**config.mk**
```make
export PLATFORM = asap7
export DESIGN_NAME = ps2_rx_fifo
export DESIGN_NICKNAME = d
export VERILOG_FILES = /design/src/rtl/ps2_rx_fifo.sv
export SDC_FILE = /design/constraint.sdc
export NUM_CORES = 1
export LEC_CHECK = 0
export ABC_AREA = 1
export BUFFER_PORTS_ARGS = -buffer_cell BUFx4_ASAP7_75t_R
export CAP_MARGIN = 5
export CORE_MARGIN = 1
export CORE_UTILIZATION = 65
export CORNER = BC
export CTS_BUF_LIST = BUFx8_ASAP7_75t_R
export DETAILED_ROUTE_END_ITERATION = 8
export PLACE_DENSITY = 0.86
export REMOVE_ABC_BUFFERS = 1
export SKIP_CTS_REPAIR_TIMING = 1
export SYNTH_ARGS = -nofsm -noshare
export SYNTH_HDL_FRONTEND = slang
export SYNTH_SLANG_ARGS = --single-unit
```
**constraint.sdc**
```tcl
# times in ps, capacitances in fF
create_clock -name clk -period 320 [get_ports clk]
set_input_delay 64 -clock clk [delete_from_list [all_inputs] [get_ports clk]]
set_output_delay 64 -clock clk [all_outputs]
set_load 1 [all_outputs]
```
**src/rtl/ps2_rx_fifo.sv**
```systemverilog
// ps2_rx_fifo -- PS/2 device-to-host receiver with a first-word-fall-through
// byte FIFO, running entirely in the clk domain.
//
// Ports:
//   clk, reset        system clock (rising edge), async active-high reset
//   ps2_clk, ps2_data raw asynchronous PS/2 pins
//   rd_data/rd_valid/rd_ready  FIFO read port
//   fifo_count        occupied FIFO entries
//   busy              receiver is inside a frame (state != IDLE)
//   parity_err, frame_err, overflow  one-cycle error strobes
//
// Read handshake: rd_valid is high whenever the FIFO holds a byte and
// rd_data then shows the head byte; the head is consumed on a rising clk
// edge where rd_valid && rd_ready, and rd_data/rd_valid show the next
// entry in the following cycle.
//
// Build option: define PS2_RX_PARITY_CHECK_EN to check odd parity; when
// undefined the parity bit is ignored and parity_err is tied low.
module ps2_rx_fifo #(
  parameter int FIFO_DEPTH     = 8,
  parameter int SYNC_STAGES    = 2,
  parameter int TIMEOUT_CYCLES = 2000
) (
  input  logic                             clk,
  input  logic                             reset,
  input  logic                             ps2_clk,
  input  logic                             ps2_data,
  output logic [7:0]                       rd_data,
  output logic                             rd_valid,
  input  logic                             rd_ready,
  output logic [$clog2(FIFO_DEPTH+1)-1:0]  fifo_count,
  output logic                             busy,
  output logic                             parity_err,
  output logic                             frame_err,
  output logic                             overflow
);

  localparam int PW = $clog2(FIFO_DEPTH);
  localparam int CW = $clog2(FIFO_DEPTH+1);
  localparam int TW = $clog2(TIMEOUT_CYCLES+1);

  typedef enum logic [1:0] {S_IDLE, S_DATA, S_PARITY, S_STOP} state_t;

  // Pin synchronisers and registered falling-edge detect. Registering the
  // edge (and the data bit with it) gives the stop-edge-to-rd_valid latency
  // of SYNC_STAGES+2 cycles.
  logic [SYNC_STAGES-1:0] clk_sync_q, data_sync_q;
  logic                   clk_prev_q, edge_q, bit_q;
  logic                   clk_s, data_s;

  assign clk_s  = clk_sync_q[SYNC_STAGES-1];
  assign data_s = data_sync_q[SYNC_STAGES-1];

  always_ff @(posedge clk or posedge reset) begin
    if (reset) begin
      clk_sync_q  <= '1;
      data_sync_q <= '1;
      clk_prev_q  <= 1'b1;
      edge_q      <= 1'b0;
      bit_q       <= 1'b1;
    end else begin
      clk_sync_q  <= {clk_sync_q[SYNC_STAGES-2:0], ps2_clk};
      data_sync_q <= {data_sync_q[SYNC_STAGES-2:0], ps2_data};
      clk_prev_q  <= clk_s;
      edge_q      <= clk_prev_q & ~clk_s;
      bit_q       <= data_s;
    end
  end

  // Frame decoder state
  state_t      state_q, state_d;
  logic [2:0]  bit_cnt_q, bit_cnt_d;
  logic [7:0]  shift_q, shift_d;
  logic [TW-1:0] timer_q, timer_d;
  logic        push, frame_err_d, parity_err_d, parity_ok;
`ifdef PS2_RX_PARITY_CHECK_EN
  logic        acc_q, acc_d;   // running XOR of data bits, then parity bit
  assign parity_ok = acc_q;
`else
  assign parity_ok = 1'b1;
`endif

  always_ff @(posedge clk or posedge reset) begin
    if (reset) begin
      state_q   <= S_IDLE;
      bit_cnt_q <= 3'd0;
      shift_q   <= 8'h00;
      timer_q   <= '0;
`ifdef PS2_RX_PARITY_CHECK_EN
      acc_q     <= 1'b0;
`endif
    end else begin
      state_q   <= state_d;
      bit_cnt_q <= bit_cnt_d;
      shift_q   <= shift_d;
      timer_q   <= timer_d;
`ifdef PS2_RX_PARITY_CHECK_EN
      acc_q     <= acc_d;
`endif
    end
  end

  always_comb begin
    state_d      = state_q;
    bit_cnt_d    = bit_cnt_q;
    shift_d      = shift_q;
    push         = 1'b0;
    frame_err_d  = 1'b0;
    parity_err_d = 1'b0;
`ifdef PS2_RX_PARITY_CHECK_EN
    acc_d        = acc_q;
`endif
    if (state_q == S_IDLE || edge_q) timer_d = '0;
    else                             timer_d = timer_q + TW'(1);

    case (state_q)
      S_IDLE: if (edge_q && !bit_q) begin
        state_d   = S_DATA;
        bit_cnt_d = 3'd0;
`ifdef PS2_RX_PARITY_CHECK_EN
        acc_d     = 1'b0;
`endif
      end
      S_DATA: if (edge_q) begin
        shift_d[bit_cnt_q] = bit_q;
`ifdef PS2_RX_PARITY_CHECK_EN
        acc_d = acc_q ^ bit_q;
`endif
        if (bit_cnt_q == 3'd7) state_d = S_PARITY;
        else                   bit_cnt_d = bit_cnt_q + 3'd1;
      end
      S_PARITY: if (edge_q) begin
        // Folding the parity bit into the accumulator leaves 1 for odd parity.
`ifdef PS2_RX_PARITY_CHECK_EN
        acc_d = acc_q ^ bit_q;
`endif
        state_d = S_STOP;
      end
      S_STOP: if (edge_q) begin
        state_d = S_IDLE;
        if (!bit_q)         frame_err_d  = 1'b1;
        else if (parity_ok) push         = 1'b1;
        else                parity_err_d = 1'b1;
      end
      default: state_d = S_IDLE;
    endcase

    // Stalled frame: no falling edge for TIMEOUT_CYCLES cycles.
    if (state_q != S_IDLE && !edge_q && timer_q == TW'(TIMEOUT_CYCLES-1)) begin
      state_d     = S_IDLE;
      frame_err_d = 1'b1;
      timer_d     = '0;
    end
  end

  assign busy = (state_q != S_IDLE);

  // FWFT FIFO
  logic [7:0]    mem [FIFO_DEPTH];
  logic [PW-1:0] wr_ptr_q, rd_ptr_q;
  logic [CW-1:0] count_q;
  logic          full, pop, do_push;
  logic          frame_err_q, parity_err_q, overflow_q;

  assign full     = (count_q == CW'(FIFO_DEPTH));
  assign rd_valid = (count_q != '0);
  assign pop      = rd_valid && rd_ready;
  assign do_push  = push && (!full || pop);

  always_ff @(posedge clk) begin
    if (do_push) mem[wr_ptr_q] <= shift_q;
  end

  always_ff @(posedge clk or posedge reset) begin
    if (reset) begin
      wr_ptr_q     <= '0;
      rd_ptr_q     <= '0;
      count_q      <= '0;
      frame_err_q  <= 1'b0;
      parity_err_q <= 1'b0;
      overflow_q   <= 1'b0;
    end else begin
      if (do_push) wr_ptr_q <= wr_ptr_q + PW'(1);
      if (pop)     rd_ptr_q <= rd_ptr_q + PW'(1);
      case ({do_push, pop})
        2'b10:   count_q <= count_q + CW'(1);
        2'b01:   count_q <= count_q - CW'(1);
        default: count_q <= count_q;
      endcase
      frame_err_q  <= frame_err_d;
      parity_err_q <= parity_err_d;
      overflow_q   <= push && full && !pop;
    end
  end

  // Head entry is masked so rd_data reads 8'h00 while the FIFO is empty.
  assign rd_data    = rd_valid ? mem[rd_ptr_q] : 8'h00;
  assign fifo_count = count_q;
  assign frame_err  = frame_err_q;
  assign overflow   = overflow_q;
`ifdef PS2_RX_PARITY_CHECK_EN
  assign parity_err = parity_err_q;
`else
  assign parity_err = 1'b0;
  logic unused_parity;
  assign unused_parity = parity_err_q | parity_err_d;
`endif

endmodule

```
==> results of run 1 <==
==> state kept, by name, summed over array words and instances, names as in the netlist, 3 cells and up <==
name / cells
mem: 64
timer_q: 11
shift_q: 8
fifo_count: 4
bit_cnt_q: 3
rd_ptr_q: 3
wr_ptr_q: 3
==> layout by cell type, fill, tap and decap left out, drive strengths merged <==
master / netlist / layout
NOR2: 43 / 43
XOR2: 10 / 10
OR3: 1 / 1
OAI21: 82 / 82
OR2: 1 / 1
TIEHI: 1 / 43
DFFASRHQN: 43 / 43
BUF: 34 / 35
AND3: 28 / 28
XNOR2: 1 / 1
FA: 1 / 1
DFFHQN: 64 / 64
OA21: 5 / 5
TIELO: 1 / 1
NAND2: 34 / 34
AO21: 143 / 143
AOI21: 6 / 6
AND2: 8 / 8
NAND3: 7 / 7
INV: 40 / 46
==> cell families (layout without fill, tap and decap cells) <==
group,Yosys count,count (layout),synth area share [%]
simple gates,122,122,15.8
compound gates,236,236,30.2
buf+inv,74,81,6.06
flops,107,107,45.3
other cells,2,44,0.113
fa+ha+maj,1,1,0.264
xor+xnor,11,11,2.34
==> worst max-delay path, stage by stage, from the launching register on <==
cell	delay [ps]
DFFASRHQNx1	58
NAND2x2	19
NOR2x2	14
NAND2x1	44
OAI21x1	19
NOR2x1	10
BUFx4	19
==> power groups by stage <==
stage               sequential [mW]  combinational, mW  clock [mW]
floorplan                     0.844              0.735           0
global placement              0.836              0.932           0
detailed placement            0.840              0.943           0
CTS                           0.824              0.945       0.322
global route                  0.834              0.985       0.337
finish                        0.825              0.945       0.322
==> metal layers <==
layer  GRT usage, %  vias to the layer above
M2             22.8                     2748
M3             22.1                      262
M5             3.33                        0
M7                0                        -
M1                -                     1894
M6                0                        0
M4             2.19                       34
==> cells in the mapped netlist (2+ instances only) <==
cell type	number	area (um^2)
BUFx2	28	2.04
INVx2	3	0.175
INVx1	36	1.57
XOR2x1	2	0.350
NOR2x1	39	3.41
BUFx6f	2	0.292
AND3x1	28	2.45
NOR2x2	4	0.583
BUFx3	3	0.262
XOR2x2	8	1.28
NAND2x1	25	2.19
AO21x1	143	12.5
NAND2x2	9	1.31
AOI21x1	6	0.700
NAND3x1	7	1.12
OAI21x1	82	9.56
OA21x2	5	0.510
DFFHQNx1	64	18.7
AND2x4	4	0.583
AND2x2	4	0.350
DFFASRHQNx1	43	16.3
==> area by class of cell <==
type                            instances  area (um^2)
Clock buffer                           10         1.75
Clock inverter                          6        0.394
Fill cell                             601         34.1
Inverter                               40         1.82
Multi-Input combinational cell        370         37.5
Sequential cell                       107         35.0
Tap cell                               80         2.33
Tie cell                               44         1.92
Timing Repair Buffer                   25         2.48
==> worst paths after layout <==
check	start	endpoint	slack, ps	cells past startpoint
max reg2reg	state_q[0]	wr_ptr_q[2]	53	6
max in group asynchronous	reset	shift_q[1]	208	3
max	fifo_count[2]	rd_data[3]	22	6
min reg2reg	data_sync_q[0]	data_sync_q[1]	32	1
min	ps2_data	data_sync_q[0]	23	1
min in group asynchronous	reset	state_q[0]	48	2
==> metrics.csv, run 1 <==
stage,metric,value,unit
yosys,dominant synthesized flop cell,DFFHQNx1,
global_routing,Overall Global Routing Usage,10.3,%
detailed_routing,residual DRC count,0,
layout,final std cells w/o fill,682,
floorplan,Starting Density,65.9,%
floorplan,Placeable Area,117,um^2
detailed_routing,top routing layer used,M5,
sta,max_slew headroom,60.6,%
worst_hold_path,Min-Delay Path Class,in2reg,
sta,final worst slack,21.6,ps
yosys,synthesized area,77.2,um^2
sta,Setup Viol. Count Final,0,
power,leakage,45.2,nW
setup_path,CP startpoint kind,flip-flop,
detailed_routing,post-route antenna net violation count,0,
sta,Worst Tran Pin Value,126,ps
yosys,Ys Warns,1,
sta,"Slew Viols, Final",0,
yosys,Mapped Avg Cell Area,0.140,um^2
floorplan,Die ar.,166,um^2
job,# Max-Cap Violations,0,
power,Int Pwr,1.26,mW
power,Sw Ratio,39.8,%
layout,Final Util,70.9,%
detailed_routing,DRT iter0 DRCs,130,
sta,RSZ-0062 raised after global routing,false,
sta,Final Critical Period,298,ps
yosys,cells after synthesis,553,
yosys,"Async S/R FF share, synth",40.2,%
sta,Worst Clk Skew,3.83,ps
power,Clock power frac,15.4,%
setup_path,CP Max Fanout,9,
clocking,total CTS buffers,9,
clocking,Clock Pin Slew Worst Setup and Hold Paths,17,ps
layout,Area Growth Syn to Fin,7.69,%
detailed_routing,drt first pass iters,5,
detailed_routing,Detailed Route WL,1340,um
detailed_routing,M4 routed WL,102,um
power,Logic pwr share,45.2,%
power,maximum VDD drop,0.0136,V
detailed_routing,via count,4938,
yosys,sequential area share after synthesis,45.3,%
floorplan,# rows,40,
layout,Final #Nets,603,
clocking,clock latency on the worst-skew pair,44,ps
clocking,CTS max path bufs,2,
clocking,H-Tree Level Count,3,
place,dpl cells,666,
sta,Fin. Hold Viols,0,
detailed_routing,wl on M2,484,um
power,Power Density,25200,nW/um^2
layout,ant diodes,0,
power,Flop pwr share,39.4,%
place,Place WS,69.5,ps
place,dpl hpwl,937,um
floorplan,io pins,22,
yosys,register bit total from synthesis,107,
clocking,TritonCTS sink count,107,
setup_path,Crit Path Class,reg2out,
sta,Fin Setup TNS,0,ps
sta,hold_ws,22.5,ps
global_routing,"Remaining Overflow, GRT",0,
global_routing,vias in the first global route,4698,
detailed_routing,Via density,7.24,
setup_path,Worst Path Required,256,ps
setup_path,CP endpoint kind,output pin,
floorplan,Die X,12.9,um
place,Routability Congestion,0.561,
layout,"Design Area, Final",83.1,um^2
global_routing,first-pass GRT wire length,2200,um
clocking,clk root buf,BUFx8,
detailed_routing,M3 routed wirelength,726,um
yosys,post-synth cell types,29,
detailed_routing,post-DR wirelength/cell,1.97,um
clocking,CTS tree,built,
place,"Cell Area, Placed",81.0,um^2
floorplan,die height,12.9,um
place,I/O Buffers,20,
run_status,outcome,finished clean,
sta,Final Cycle Share,93.3,%
setup_path,critical path arrival,234,ps
power,Final Total Pwr,2.09,mW
power,Sw Pwr,0.832,mW
sta,fmax,3350,MHz
global_routing,largest net degree at the start of global routing,37,
layout,share of layout cells above drive strength 1,13.0,%
Power figures use the tool's default switching activity.
==> run 2: changes to the inputs <==
ABC_AREA = 0   (was 1)
CTS_BUF_LIST = BUFx4_ASAP7_75t_R   (was BUFx8_ASAP7_75t_R)
==> metrics.csv, run 2 <==
stage,metric,value,unit,change
detailed_routing,Via density,7.69,,+6.3%
layout,# fillers,594,,-1.2%
floorplan,Starting Density,66.2,%,+0.31 points
layout,number of flip-flops in the largest register,64,,unchanged
detailed_routing,via count,5378,,+8.9%
yosys,dominant synthesized flop cell,DFFHQNx1,,
detailed_routing,Detailed Route WL,1400,um,+4.0%
setup_path,Crit Path Class,reg2out,,
global_routing,vias in the first global route,4840,,+3.0%
global_routing,first-pass GRT wire length,2240,um,+1.9%
floorplan,die height,13.0,um,+0.40%
floorplan,# rows,40,,unchanged
setup_path,FF-to-FF setup slack,66,ps,+12 ps
clocking,clk root buf,BUFx4,,
clocking,TritonCTS sink count,107,,unchanged
setup_path,reg2reg end,mem[4][7],,
global_routing,"Remaining Overflow, GRT",0,,unchanged
detailed_routing,drt first pass iters,4,,-1
floorplan,io pins,22,,unchanged
layout,Area Growth Syn to Fin,6.96,%,
layout,Reg area,35.0,um^2,unchanged
clocking,H-Tree Level Count,3,,unchanged
sta,RSZ-0062 raised after global routing,false,,
worst_hold_path,hold path depth,1,,unchanged
yosys,sequential area share after synthesis,44.9,%,-0.43 points
place,Routability Congestion,0.544,,-2.9%
power,leakage,48.9,nW,+8.4%
sta,Fin. Hold Viols,0,,unchanged
power,Final Total Pwr,1.36,mW,-35%
run_status,outcome,finished clean,,
layout,Final Util,70.8,%,-0.15 points
clocking,CTS max path bufs,2,,unchanged
yosys,most frequent cells after synthesis,"65 x INVx1, 64 x DFFHQNx1, 63 x AOI21x1, 57 x NAND2x1, 50 x AND3x1",,
clocking,Clock Pin Slew Worst Setup and Hold Paths,22,ps,+5 ps
layout,biggest regs,"mem: 64 flops, timer_q: 11 flops, shift_q: 8 flops",,
yosys,register bit total from synthesis,107,,unchanged
setup_path,CP Max Fanout,67,,+58
job,# Max-Cap Violations,0,,unchanged
sta,Final Cycle Share,97.1,%,+3.8 points
place,Place WS,66.0,ps,-3.49 ps
setup_path,critical path arrival,247,ps,+12 ps
detailed_routing,post-route antenna net violation count,0,,unchanged
yosys,"Async S/R FF share, synth",40.2,%,unchanged
setup_path,CP startpoint kind,flip-flop,,
layout,area occupied by multi-input gates,36.8,um^2,-1.8%
detailed_routing,residual DRC count,0,,unchanged
yosys,area fraction of the dominant cell type after synthesis,23.9,%,-0.23 points
layout,Largest Register,mem,,
worst_hold_path,Min-Delay Path Class,in2reg,,
layout,ant diodes,0,,unchanged
setup_path,Worst Path Required,256,ps,about the same
yosys,post-synth cell types,34,,+17%
floorplan,Placeable Area,118,um^2,+0.50%
clocking,CTS tree,built,,
yosys,Ys Warns,1,,unchanged
power,Power Density,16400,nW/um^2,-35%
layout,"commonest non-fill, non-tap cell in the layout",INVx1,,
yosys,synthesized area,77.9,um^2,+0.96%
detailed_routing,post-DR wirelength/cell,2.00,um,+1.5%
clocking,total CTS buffers,9,,unchanged
floorplan,Die X,13.0,um,+0.40%
sta,Setup Viol. Count Final,0,,unchanged
global_routing,largest net degree at the start of global routing,68,,+84%
sta,max_slew headroom,65.8,%,+5.2 points
sta,"Slew Viols, Final",0,,unchanged
detailed_routing,DRT iter0 DRCs,83,,-36%
sta,Worst Tran Pin Value,110,ps,-16.6 ps
place,I/O Buffers,20,,unchanged
sta,Fin Setup TNS,0,ps,unchanged
layout,share of layout cells above drive strength 1,23.3,%,+10 points
setup_path,CP endpoint kind,output pin,,
sta,Worst Clk Skew,3.52,ps,-0.310 ps
yosys,largest area contributor in the netlist,DFFHQNx1,,
sta,hold_ws,15.6,ps,-6.90 ps
sta,Final Critical Period,311,ps,+12.2 ps
yosys,Mapped Avg Cell Area,0.136,um^2,-2.4%
place,dpl hpwl,1000,um,+7.2%
setup_path,Worst R2R Start,bit_q,,
layout,Final #Nets,620,,+2.8%
sta,final worst slack,9.34,ps,-12.2 ps
worst_hold_path,hold endpoint,data_sync_q[0],,
setup_path,Reg2Reg Depth,5,,-1
worst_hold_path,HP Start,ps2_data,,
yosys,cells after synthesis,572,,+3.4%
sta,fmax,3220,MHz,-3.9%
yosys,most common cell in the netlist,INVx1,,
global_routing,Overall Global Routing Usage,10.3,%,about the same
layout,"commonest non-fill, non-tap cells in the layout","66 x INVx1, 64 x DFFHQNx1, 63 x AOI21x1, 57 x NAND2x1, 50 x AND3x1",,
power,maximum VDD drop,0.0119,V,-12%
floorplan,Die ar.,168,um^2,+0.81%
clocking,clock latency on the worst-skew pair,50,ps,+6 ps
yosys,Area contributors post-synth,"DFFHQNx1 24%, DFFASRHQNx1 21%, AOI21x1 9.4%",,
==> run 2: changes by cell type after synthesis, sizes merged, moves of 25 or more <==
cell   previous run  this run
INV              40        65
AO21            143         6
AOI21             6        63
OA21              5        30
OAI21            82         4
NOR2             43         8
OA211             0        35
OR3               1        28
==> run 2: area by class of cell <==
cell class                 instances  share of cell area (%)
inverter                          65                    3.41
clock buffer                      10                    1.22
sequential                       107                    41.9
multi-input combinational        356                    44.1
tap                               80                    2.80
clock inverter                     6                   0.507
tie                               44                    2.31
timing repair buffer              31                    3.67
==> run 2: per-stage QoR <==
| step | area (um^2) | cells |
|---|---|---|
| detailed placement | 81.9 | 683 |
| finish | 83.4 | 699 |
| floorplan | 76.5 | 572 |
| global route | 83.4 | 699 |
| global placement | 81.9 | 683 |
| CTS | 83.4 | 699 |
==> run 2: worst max-delay path by stage <==
stage                start         end  slack, ps  cells after the start
2_1_floorplan  rd_ptr_q[0]  rd_data[0]        -17                      3
3_3_place_gp         bit_q   mem[4][5]         72                      5
3_5_place_dp         bit_q   mem[4][7]         66                      5
4_1_cts        rd_ptr_q[0]  rd_data[1]         16                      6
5_1_grt        rd_ptr_q[0]  rd_data[7]          5                      6
6_report       rd_ptr_q[0]  rd_data[6]          9                      5
==> run 2: cells by family after synthesis <==
logic type	count (synthesis)	synth area share [%]
xor+xnor	9	1.85
simple gates	201	23.8
fa+ha+maj	1	0.262
other cells	2	0.112
flops	107	44.9
buf+inv	107	7.82
compound gates	145	21.3
==> run 2: worst max-delay path, stage by stage (launching register included) <==
cell,delay (ps)
DFFASRHQNx1,45
BUFx6f,29
OA211x2,43
OR3x1,22
AND3x1,14
BUFx4,18
==> run 2: metal layers <==
metal	up-vias	GRT usage, %	wire (um)	part of all wire (%)
M2	2997	24.3	520	37
M1	2015	-	-	-
M7	-	0	0	0
M3	333	21.3	714	51
M4	33	1.96	131	9.4
M5	0	2.92	31	2.2
M6	0	0	0	0
==> run 2: report_power, final <==
part | total (mW) | internal (mW) | switching, mW
combinational | 0.507 | 0.266 | 0.242
sequential | 0.607 | 0.508 | 0.0990
clock | 0.249 | 0.0841 | 0.165
==> run 3: changes to the inputs <==
HOLD_SLACK_MARGIN = 5.0   (was not set)
RECOVER_POWER = 100   (was not set)
==> metrics.csv, run 3 (synthesized netlist as in run 2, its figures left out) <==
stage,metric,value,unit,change
place,I/O Buffers,20,,unchanged
global_routing,M3 Use GR,21.3,%,unchanged
place,dpl cells,683,,unchanged
detailed_routing,DRT iter0 DRCs,72,,-13%
layout,Final #Nets,620,,unchanged
floorplan,Placeable Area,118,um^2,unchanged
setup_path,CP cell instances,BUFx6f -> NAND2x1 -> OA211x2 -> OR3x1 -> AND3x1 -> BUFx4,,
clocking,Clock Pin Slew Worst Setup and Hold Paths,22,ps,about the same
floorplan,die height,13.0,um,unchanged
clocking,CTS max path bufs,2,,unchanged
sta,"Slew Viols, Final",0,,unchanged
worst_hold_path,Min-Delay Path Class,in2reg,,
sta,hold_ws,15.5,ps,-0.141 ps
global_routing,first-pass GRT wire length,2240,um,unchanged
detailed_routing,post-DR wirelength/cell,2.01,um,+0.29%
power,Power Density,16400,nW/um^2,+0.26%
layout,biggest regs,"mem: 64 flops, timer_q: 11 flops, shift_q: 8 flops",,
place,dpl hpwl,1000,um,unchanged
power,leakage,48.6,nW,-0.63%
layout,final std cells w/o fill,699,,unchanged
global_routing,vias in the first global route,4840,,unchanged
sta,fmax,3230,MHz,+0.45%
detailed_routing,drt first pass iters,3,,-1
detailed_routing,Detailed Route WL,1400,um,+0.29%
setup_path,critical path arrival,245,ps,about the same
clocking,TritonCTS sink count,107,,unchanged
job,# Max-Cap Violations,0,,unchanged
clocking,total CTS buffers,9,,unchanged
global_routing,"Remaining Overflow, GRT",0,,unchanged
setup_path,CP Max Fanout,67,,unchanged
setup_path,"CP delay by family, top",buffers and inverters,,
detailed_routing,via count,5407,,+0.54%
setup_path,crit-path max cell delay,45,ps,about the same
place,Routability Congestion,0.544,,unchanged
sta,RSZ-0062 raised after global routing,false,,
clocking,clk root buf,BUFx4,,
floorplan,Die X,13.0,um,unchanged
clocking,CTS tree,built,,
setup_path,Crit Path Class,reg2out,,
power,Final Total Pwr,1.36,mW,about the same
layout,share of layout cells above drive strength 1,22.9,%,-0.32 points
layout,ant diodes,0,,unchanged
floorplan,# rows,40,,unchanged
setup_path,Crit-path slowest cell,DFFASRHQNx1,,
global_routing,GR Util M4,1.96,%,unchanged
setup_path,CP endpoint kind,output pin,,
power,maximum VDD drop,0.0120,V,+0.11%
sta,max_slew headroom,67.4,%,+1.6 points
sta,Fin. Hold Viols,0,,unchanged
layout,# fillers,601,,+1.2%
layout,Area Growth Syn to Fin,6.77,%,
sta,Final Critical Period,309,ps,-1.39 ps
sta,Worst Tran Pin Value,104,ps,-5.15 ps
layout,"commonest non-fill, non-tap cells in the layout","66 x INVx1, 64 x DFFHQNx1, 63 x AOI21x1, 58 x NAND2x1, 50 x AND3x1",,
setup_path,CP startpoint kind,flip-flop,,
detailed_routing,Via density,7.74,,+0.54%
global_routing,largest net degree at the start of global routing,68,,unchanged
setup_path,Worst Path Required,256,ps,about the same
detailed_routing,post-route antenna net violation count,0,,unchanged
global_routing,routing usage on M2,24.3,%,unchanged
detailed_routing,residual DRC count,0,,unchanged
sta,Worst Clk Skew,3.50,ps,-0.0182 ps
run_status,outcome,finished clean,,
floorplan,io pins,22,,unchanged
global_routing,most used routing layer,M2,,
clocking,H-Tree Level Count,3,,unchanged
global_routing,Overall Global Routing Usage,10.3,%,unchanged
layout,number of flip-flops in the largest register,64,,unchanged
sta,Final Cycle Share,96.6,%,-0.43 points
layout,"commonest non-fill, non-tap cell in the layout",INVx1,,
floorplan,Die ar.,168,um^2,unchanged
sta,Setup Viol. Count Final,0,,unchanged
layout,Final Util,70.6,%,-0.12 points
setup_path,CP bufs+invs,2,,unchanged
layout,Largest Register,mem,,
floorplan,Starting Density,66.2,%,unchanged
clocking,clock latency on the worst-skew pair,50,ps,about the same
## run 3: cell types whose count changed in the layout (fill, tap and decap cells not counted)
cell	previous run	this run
OR4x2	1	0
NAND2x2	1	0
BUFx2	0	5
BUFx3	10	5
OR4x1	12	13
NAND2x1	57	58
## run 3: through the flow
stage                     TNS [ps]  cell area, um^2  setup WS (ps)
final                            0             83.2           10.7
after global routing             0             83.2           5.12
after CTS                        0             83.4           16.1
after detailed placement         0             81.9           66.0
after global placement           0             81.9           71.6
after floorplan               -136             76.5          -17.0
## run 3: final timing paths
check,from,endpoint,slack [ps],depth (start not counted)
setup reg to reg,bit_q,mem[4][2],43,5
hold reg to reg,data_sync_q[1],bit_q,31,1
hold / removal,ps2_clk,clk_sync_q[0],15,1
max in group asynchronous,reset,data_sync_q[0],198,3
setup / recovery,rd_ptr_q[0],rd_data[2],11,6
min in group asynchronous,reset,frame_err,39,2
## run 3: report_power, final
group	leakage [nW]	switching, mW	internal [mW]
Combinational	34.9	0.242	0.265
Clock	1.04	0.166	0.0841
Sequential	12.7	0.0986	0.508
Total	48.6	0.507	0.857
## run 3: cell type report
class / instances / area [um^2] / share of cell area [%]
Inverter: 65 / 2.84 / 3.42
Sequential cell: 107 / 35.0 / 42.0
Multi-Input combinational cell: 356 / 36.7 / 44.1
Clock buffer: 10 / 1.02 / 1.23
Clock inverter: 6 / 0.423 / 0.508
Tie cell: 44 / 1.92 / 2.31
Timing Repair Buffer: 31 / 2.99 / 3.59
Tap cell: 80 / 2.33 / 2.80
## run 3: layer usage
layer / share of wire, % / wire length (um)
M6: 0 / 0
M2: 37 / 522
M5: 2.1 / 30
M4: 9.1 / 128
M7: 0 / 0
M3: 51 / 720
